===== src/rtl/lsu_mem_ctrl_if.sv =====
// CPU-side load/store request/response and RAM-side word port of the LSU.
interface lsu_mem_ctrl_if;
  logic        req_valid;
  logic        req_ready;
  logic        req_we;
  logic [1:0]  req_size;
  logic        req_signed;
  logic [31:0] req_addr;
  logic [31:0] req_wdata;
  logic        resp_valid;
  logic [31:0] resp_rdata;
  logic        resp_err;
  logic        mem_re;
  logic        mem_we;
  logic [31:0] mem_addr;
  logic [31:0] mem_wdata;
  logic [31:0] mem_rdata;

  modport slave (
    input  req_valid, req_we, req_size, req_signed, req_addr, req_wdata, mem_rdata,
    output req_ready, resp_valid, resp_rdata, resp_err,
    output mem_re, mem_we, mem_addr, mem_wdata
  );

  modport master (
    output req_valid, req_we, req_size, req_signed, req_addr, req_wdata, mem_rdata,
    input  req_ready, resp_valid, resp_rdata, resp_err,
    input  mem_re, mem_we, mem_addr, mem_wdata
  );
endinterface


===== src/rtl/lsu_mem_ctrl.sv =====
// Single-outstanding load/store controller for a word-wide little-endian RAM;
// sub-word stores go through a read-modify-write, bad accesses never reach the RAM.
module lsu_mem_lane (
  input  logic       sel,
  input  logic [7:0] old_b,
  input  logic [7:0] new_b,
  output logic [7:0] out_b
);
  assign out_b = sel ? new_b : old_b;
endmodule

module lsu_mem_ctrl #(
  parameter int ADDR_LIMIT = 1024
) (
  input logic            clk,
  input logic            rst_n,
  lsu_mem_ctrl_if.slave  bus
);
  localparam int NUM_LANES = 4;
  localparam int VEC_W     = 8;

  typedef enum logic [1:0] {IDLE, RD, WR, RESP} state_t;

  state_t state, state_n;

  // latched request fields needed after the accept edge
  logic        we_q, signed_q;
  logic [1:0]  size_q, addr_q;
  logic [15:0] wdata_q;

  logic        re_r, we_r, rv_r, rerr_r;
  logic [31:0] maddr_r, mwdata_r, rdata_r;
  logic        re_n, we_n, rv_n, rerr_n;
  logic [31:0] maddr_n, mwdata_n, rdata_n;

  logic accept, req_err;

  assign bus.req_ready  = (state == IDLE);
  assign bus.mem_re     = re_r;
  assign bus.mem_we     = we_r;
  assign bus.mem_addr   = maddr_r;
  assign bus.mem_wdata  = mwdata_r;
  assign bus.resp_valid = rv_r;
  assign bus.resp_err   = rerr_r;
  assign bus.resp_rdata = rdata_r;

  assign accept  = bus.req_valid && (state == IDLE);
  assign req_err = (bus.req_size == 2'b11) ||
                   (bus.req_size == 2'b01 && bus.req_addr[0]) ||
                   (bus.req_size == 2'b10 && bus.req_addr[1:0] != 2'b00) ||
                   (bus.req_addr >= 32'(ADDR_LIMIT));

  // sub-word merge: replicate store data across lanes, then pick lanes by mask
  logic [NUM_LANES-1:0]            lane_sel;
  logic [NUM_LANES-1:0][VEC_W-1:0] old_w, new_w, mrg_w;

  assign old_w = bus.mem_rdata;
  assign new_w = (size_q == 2'b00) ? {4{wdata_q[7:0]}} : {2{wdata_q}};

  always_comb begin
    lane_sel = '0;
    if (size_q == 2'b00) lane_sel[addr_q] = 1'b1;
    else                 lane_sel = addr_q[1] ? 4'b1100 : 4'b0011;
  end

  for (genvar i = 0; i < NUM_LANES; i++) begin : g_lane
    lsu_mem_lane u_lane (
      .sel   (lane_sel[i]),
      .old_b (old_w[i]),
      .new_b (new_w[i]),
      .out_b (mrg_w[i])
    );
  end

  // load extraction; valid halves have addr_q[0]==0 so one byte shifter serves both
  logic [31:0] ld_sh, ld_ext;
  assign ld_sh = bus.mem_rdata >> {addr_q, 3'b000};

  always_comb begin
    case (size_q)
      2'b00:   ld_ext = signed_q ? {{24{ld_sh[7]}}, ld_sh[7:0]}   : {24'b0, ld_sh[7:0]};
      2'b01:   ld_ext = signed_q ? {{16{ld_sh[15]}}, ld_sh[15:0]} : {16'b0, ld_sh[15:0]};
      default: ld_ext = bus.mem_rdata;
    endcase
  end

  always_comb begin
    state_n  = state;
    re_n     = 1'b0;
    we_n     = 1'b0;
    rv_n     = 1'b0;
    rerr_n   = 1'b0;
    rdata_n  = '0;
    maddr_n  = maddr_r;
    mwdata_n = mwdata_r;
    case (state)
      IDLE: begin
        if (accept) begin
          if (req_err) begin
            state_n = RESP;
            rv_n    = 1'b1;
            rerr_n  = 1'b1;
          end else if (!bus.req_we || bus.req_size != 2'b10) begin
            state_n = RD;
            re_n    = 1'b1;
            maddr_n = {bus.req_addr[31:2], 2'b00};
          end else begin
            state_n  = WR;
            we_n     = 1'b1;
            maddr_n  = {bus.req_addr[31:2], 2'b00};
            mwdata_n = bus.req_wdata;
          end
        end
      end
      RD: begin
        if (we_q) begin
          state_n  = WR;
          we_n     = 1'b1;
          mwdata_n = mrg_w;
        end else begin
          state_n = RESP;
          rv_n    = 1'b1;
          rdata_n = ld_ext;
        end
      end
      WR: begin
        state_n = RESP;
        rv_n    = 1'b1;
      end
      RESP: begin
        state_n  = IDLE;
        maddr_n  = '0;
        mwdata_n = '0;
      end
      default: state_n = IDLE;
    endcase
  end

  always_ff @(posedge clk or negedge rst_n) begin
    if (!rst_n) state <= IDLE;
    else        state <= state_n;
  end

  always_ff @(posedge clk or negedge rst_n) begin
    if (!rst_n) begin
      re_r     <= 1'b0;
      we_r     <= 1'b0;
      rv_r     <= 1'b0;
      rerr_r   <= 1'b0;
      rdata_r  <= '0;
      maddr_r  <= '0;
      mwdata_r <= '0;
      we_q     <= 1'b0;
      signed_q <= 1'b0;
      size_q   <= 2'b00;
      addr_q   <= 2'b00;
      wdata_q  <= '0;
    end else begin
      re_r     <= re_n;
      we_r     <= we_n;
      rv_r     <= rv_n;
      rerr_r   <= rerr_n;
      rdata_r  <= rdata_n;
      maddr_r  <= maddr_n;
      mwdata_r <= mwdata_n;
      if (accept) begin
        we_q     <= bus.req_we;
        signed_q <= bus.req_signed;
        size_q   <= bus.req_size;
        addr_q   <= bus.req_addr[1:0];
        wdata_q  <= bus.req_wdata[15:0];
      end
    end
  end
endmodule


===== src/flat_wrapper.sv =====
// flat-port wrapper written by rule: the top's interface ports become plain ports
module lsu_mem_ctrl_flat 
#(
  parameter int ADDR_LIMIT = 1024
)
  (clk, rst_n, bus_req_valid, bus_req_we, bus_req_size, bus_req_signed, bus_req_addr, bus_req_wdata, bus_mem_rdata, bus_req_ready, bus_resp_valid, bus_resp_rdata, bus_resp_err, bus_mem_re, bus_mem_we, bus_mem_addr, bus_mem_wdata);
  lsu_mem_ctrl_if bus_i ();
  input logic clk;
  input logic rst_n;
  input wire logic [$bits(bus_i.req_valid)-1:0] bus_req_valid;
  input wire logic [$bits(bus_i.req_we)-1:0] bus_req_we;
  input wire logic [$bits(bus_i.req_size)-1:0] bus_req_size;
  input wire logic [$bits(bus_i.req_signed)-1:0] bus_req_signed;
  input wire logic [$bits(bus_i.req_addr)-1:0] bus_req_addr;
  input wire logic [$bits(bus_i.req_wdata)-1:0] bus_req_wdata;
  input wire logic [$bits(bus_i.mem_rdata)-1:0] bus_mem_rdata;
  output wire logic [$bits(bus_i.req_ready)-1:0] bus_req_ready;
  output wire logic [$bits(bus_i.resp_valid)-1:0] bus_resp_valid;
  output wire logic [$bits(bus_i.resp_rdata)-1:0] bus_resp_rdata;
  output wire logic [$bits(bus_i.resp_err)-1:0] bus_resp_err;
  output wire logic [$bits(bus_i.mem_re)-1:0] bus_mem_re;
  output wire logic [$bits(bus_i.mem_we)-1:0] bus_mem_we;
  output wire logic [$bits(bus_i.mem_addr)-1:0] bus_mem_addr;
  output wire logic [$bits(bus_i.mem_wdata)-1:0] bus_mem_wdata;
  assign bus_i.req_valid = bus_req_valid;
  assign bus_i.req_we = bus_req_we;
  assign bus_i.req_size = bus_req_size;
  assign bus_i.req_signed = bus_req_signed;
  assign bus_i.req_addr = bus_req_addr;
  assign bus_i.req_wdata = bus_req_wdata;
  assign bus_i.mem_rdata = bus_mem_rdata;
  assign bus_req_ready = bus_i.req_ready;
  assign bus_resp_valid = bus_i.resp_valid;
  assign bus_resp_rdata = bus_i.resp_rdata;
  assign bus_resp_err = bus_i.resp_err;
  assign bus_mem_re = bus_i.mem_re;
  assign bus_mem_we = bus_i.mem_we;
  assign bus_mem_addr = bus_i.mem_addr;
  assign bus_mem_wdata = bus_i.mem_wdata;
  lsu_mem_ctrl #(.ADDR_LIMIT(ADDR_LIMIT)) u_core (.clk(clk), .rst_n(rst_n), .bus(bus_i));
endmodule

===== config.mk =====
export PLATFORM = asap7
export DESIGN_NAME = lsu_mem_ctrl_flat
export DESIGN_NICKNAME = d
export VERILOG_FILES = /design/src/rtl/lsu_mem_ctrl_if.sv /design/src/rtl/lsu_mem_ctrl.sv /design/src/flat_wrapper.sv
export SDC_FILE = /design/constraint.sdc
export NUM_CORES = 1
export LEC_CHECK = 0
export BUFFER_PORTS_ARGS = -buffer_cell BUFx4_ASAP7_75t_R
export CORE_AREA = 2.5 2.5 16.9 17.1
export CORNER = WC
export DETAILED_ROUTE_END_ITERATION = 12
export DIE_AREA = 0 0 19.4 19.6
export PLACE_DENSITY = 0.77
export SETUP_SLACK_MARGIN = 2.0
export SLEW_MARGIN = 15
export SYNTH_ARGS = -nofsm -noshare
export SYNTH_HDL_FRONTEND = slang
export SYNTH_HIERARCHICAL = 1
export SYNTH_MINIMUM_KEEP_SIZE = 0
export SYNTH_SLANG_ARGS = --single-unit

===== constraint.sdc =====
# times in ps, capacitances in fF
create_clock -name clk -period 547 [get_ports clk]
set_input_delay 54.7 -clock clk [delete_from_list [all_inputs] [get_ports clk]]
set_output_delay 54.7 -clock clk [all_outputs]
set_load 0.5 [all_outputs]

==> impl_metrics.py <==
metrics = {
    "outcome": {
        "status": "completed",
    },
    "sta": {
        "whs_ps": 4.05,
        "max_slew.worst_pin.slew_ps": 194,
        "final.period_utilization": 0.900,
        "setup_tns_ps": 0,
        "finalHoldViolCount": 0,
        "slew_headroom": 0.393,
        "setup_viol": 0,
        "clock_skew_ps": 7.77,
        "finalCriticalPeriod_ps": 492,
        "slew_viol_final": 0,
        "fmax_mhz": 2030,
        "rsz0062_at_grt": "false",
    },
    "clock_network": {
        "hold_buffers": 28,
        "cts_tree": "built",
        "clk_latency_ps": 123,
        "htree_levels": 4,
        "cts_buffers": 17,
        "cts.clk_slew.worst_paths_ps": 22,
        "post-cts-setup-buffer-count": 0,
        "clock_sinks": 122,
        "cts_buffer_depth": 2,
        "cts_root_buffer": "BUFx4",
    },
    "synthesis": {
        "synth_fa_ha_area_frac": 0,
        "ys_types": 26,
        "yosysWarnings": 37,
        "ys_top_cells_by_area": "DFFASRHQNx1 (45%), OA21x2 (7.8%), AO211x2 (7.2%), AND2x2 (6.8%), AO22x1 (6.1%)",
        "syn-mean-instance-area_um2": 0.140,
        "ys_ff_latch": 122,
        "synthSimpleGateAreaFrac": 0.151,
        "synth_xor_area_frac": 0,
        "synth_top_cell_by_area": "DFFASRHQNx1",
        "ys.flop_type": "DFFASRHQNx1",
        "syn-cell-area_um2": 104,
        "synth_cells": 743,
        "synth_compound_area_frac": 0.305,
        "synthArstFlopShare": 1.00,
        "synth_comb_area_leader": "compound AO/OA/AOI/OAI gates",
        "synth_top_area_share": 0.446,
        "ys_seq_area_frac": 0.446,
    },
    "routing": {
        "vias_per_cell": 6.61,
        "vias": 8022,
        "firstDrtPassIters": 4,
        "finalWirelength_um": 2850,
        "post_drt_wl_per_cell_um": 2.35,
        "ant_nets": 0,
        "drc": 0,
        "drtIter0Drc": 211,
    },
    "placed_design": {
        "dp_hpwl_um": 2230,
        "port-buffer-count": 201,
        "place.gp.congestion": 0.568,
        "placed_area_um2": 130,
    },
    "worst_hold_path": {
        "hp-start": "bus_req_valid",
        "hp-class": "in -> reg",
    },
    "run": {
        "maxCapViolCount": 0,
    },
    "die": {
        "core_um2": 205,
        "die_y_um": 19.6,
        "dieArea_um2": 380,
        "start_util": 0.506,
        "ioPinCount": 204,
        "die_x_um": 19.4,
        "rows": 53,
    },
    "setup_path": {
        "critical_path_arrival_ps": 583,
        "cp_slowest_stage_delay_ps": 97,
        "critPathKind": "reg -> reg",
        "slowest_stage": "AO21x1",
        "cp_cell_sequence": "BUFx2 > OR2x2 > OAI21x1 > AOI211x1 > AO21x1 > OA21x2",
        "r2r-start": "u_core/addr_q[1]",
        "cp_max_fo": 26,
        "required_ps": 638,
        "crit_path_end_kind": "flop",
        "worstSetupStartpoint": "u_core/addr_q[1]",
        "start_kind": "flop",
    },
    "finish": {
        "layout_common_cells": "BUFx4 (201), INVx1 (132), DFFASRHQNx1 (122), TIEHIx1 (122), AND2x2 (81)",
        "diodes": 0,
        "drive_above_1_share": 0.491,
        "area_growth_pct": 33.6,
        "final_common_cell": "BUFx4",
        "nets": 1197,
        "fin_area_um2": 139,
    },
    "grt": {
        "grt_pass1_vias": 7376,
        "grt_overflow": 0,
        "grt_first_pass_wirelength_um": 4220,
        "grt_use_total": 0.0884,
        "grt_max_degree": 66,
    },
    "power_and_ir_drop": {
        "swShare": 0.356,
        "p_sw_mw": 0.418,
        "power.total_mw": 1.17,
        "power.share.sequential": 0.247,
        "powerDensity_nw_per_um2": 8480,
        "peakVddDrop_v": 0.00356,
        "power.leakage_nw": 1580,
        "combPwrFrac": 0.570,
        "intPower_mw": 0.755,
        "pwr-share-clk": 0.183,
    },
}
kinds of logic after synthesis:
family	count (synthesis)
AO/OA/AOI/OAI	256
other	2
flip-flops	122
buffers and inverters	187
AND/OR/NAND/NOR	176
power groups by stage:
stage / Clock (mW) / Combinational [mW] / Sequential [mW]
6_report: 0.215 / 0.670 / 0.290
5_1_grt: 0.223 / 0.705 / 0.293
4_1_cts: 0.215 / 0.671 / 0.290
3_5_place_dp: 0 / 0.666 / 0.294
3_3_place_gp: 0 / 0.660 / 0.293
2_1_floorplan: 0 / 0.526 / 0.287
cell type report:
class	instances	area (um^2)
clock buffers	20	3.82
tie cells	124	5.42
flip-flops and latches	122	46.2
fillers	1119	66.3
inverters	136	6.01
clock inverters	12	1.30
well taps	106	3.09
repair buffers	261	25.3
multi-input cells	432	47.3
path summary, 6_finish.rpt:
kind | end | slack (ps) | cells after the start
setup / recovery | u_core/bus.resp_rdata[16] | 55 | 6
hold / removal | u_core/state[1] | 4 | 4
setup reg to reg | u_core/bus.resp_rdata[16] | 55 | 6
hold reg to reg | u_core/bus.mem_addr[15] | 88 | 1
max in group asynchronous | u_core/bus.resp_rdata[20] | 459 | 4
min in group asynchronous | u_core/bus.mem_addr[22] | 24 | 4
critical path, delay by kind of cell (launching register included):
kind            cells  cell delay [ps]
compound gates      4              216
buf+inv             1               91
flops               1               86
simple gates        1               63
layer usage:
| layer | part of all wire | GRT usage | wire [um] | vias to the layer above |
|---|---|---|---|---|
| M7 | 0 | 0 | 0 | - |
| M6 | 0 | 0 | 0 | 0 |
| M5 | 0.077 | 0.0429 | 219 | 0 |
| M4 | 0.12 | 0.0439 | 350 | 138 |
| M3 | 0.48 | 0.174 | 1360 | 566 |
| M2 | 0.32 | 0.174 | 918 | 4295 |
| M1 | - | - | - | 3023 |
flip-flops by register name, summed over array words and instances (netlist names), 2 cells and up:
name / flops
u_core/state: 2
u_core/bus.mem_wdata: 32
u_core/bus.mem_addr: 30
u_core/wdata_q: 16
u_core/addr_q: 2
u_core/size_q: 2
u_core/bus.resp_rdata: 32
through the flow:
step           setup slack (ps)  instances  utilization
4_1_cts                    58.5       1199        0.671
3_5_place_dp               62.3       1139        0.636
5_1_grt                    37.9       1213        0.676
3_3_place_gp               69.2       1139        0.636
6_report                   54.8       1213        0.676
2_1_floorplan              87.4        865            -
cell usage after synthesis, drive strengths merged (9+ instances only):
library cell and instances:
AND2 81, OA211 14, BUF 51, NAND2 19
INV 136, OA21 79, AO22 48, AO21 74
AO211 32, NOR2 45, DFFASRHQN 122, OR4 9
AND3 10
No activity file was read; power rests on OpenSTA's default activity.
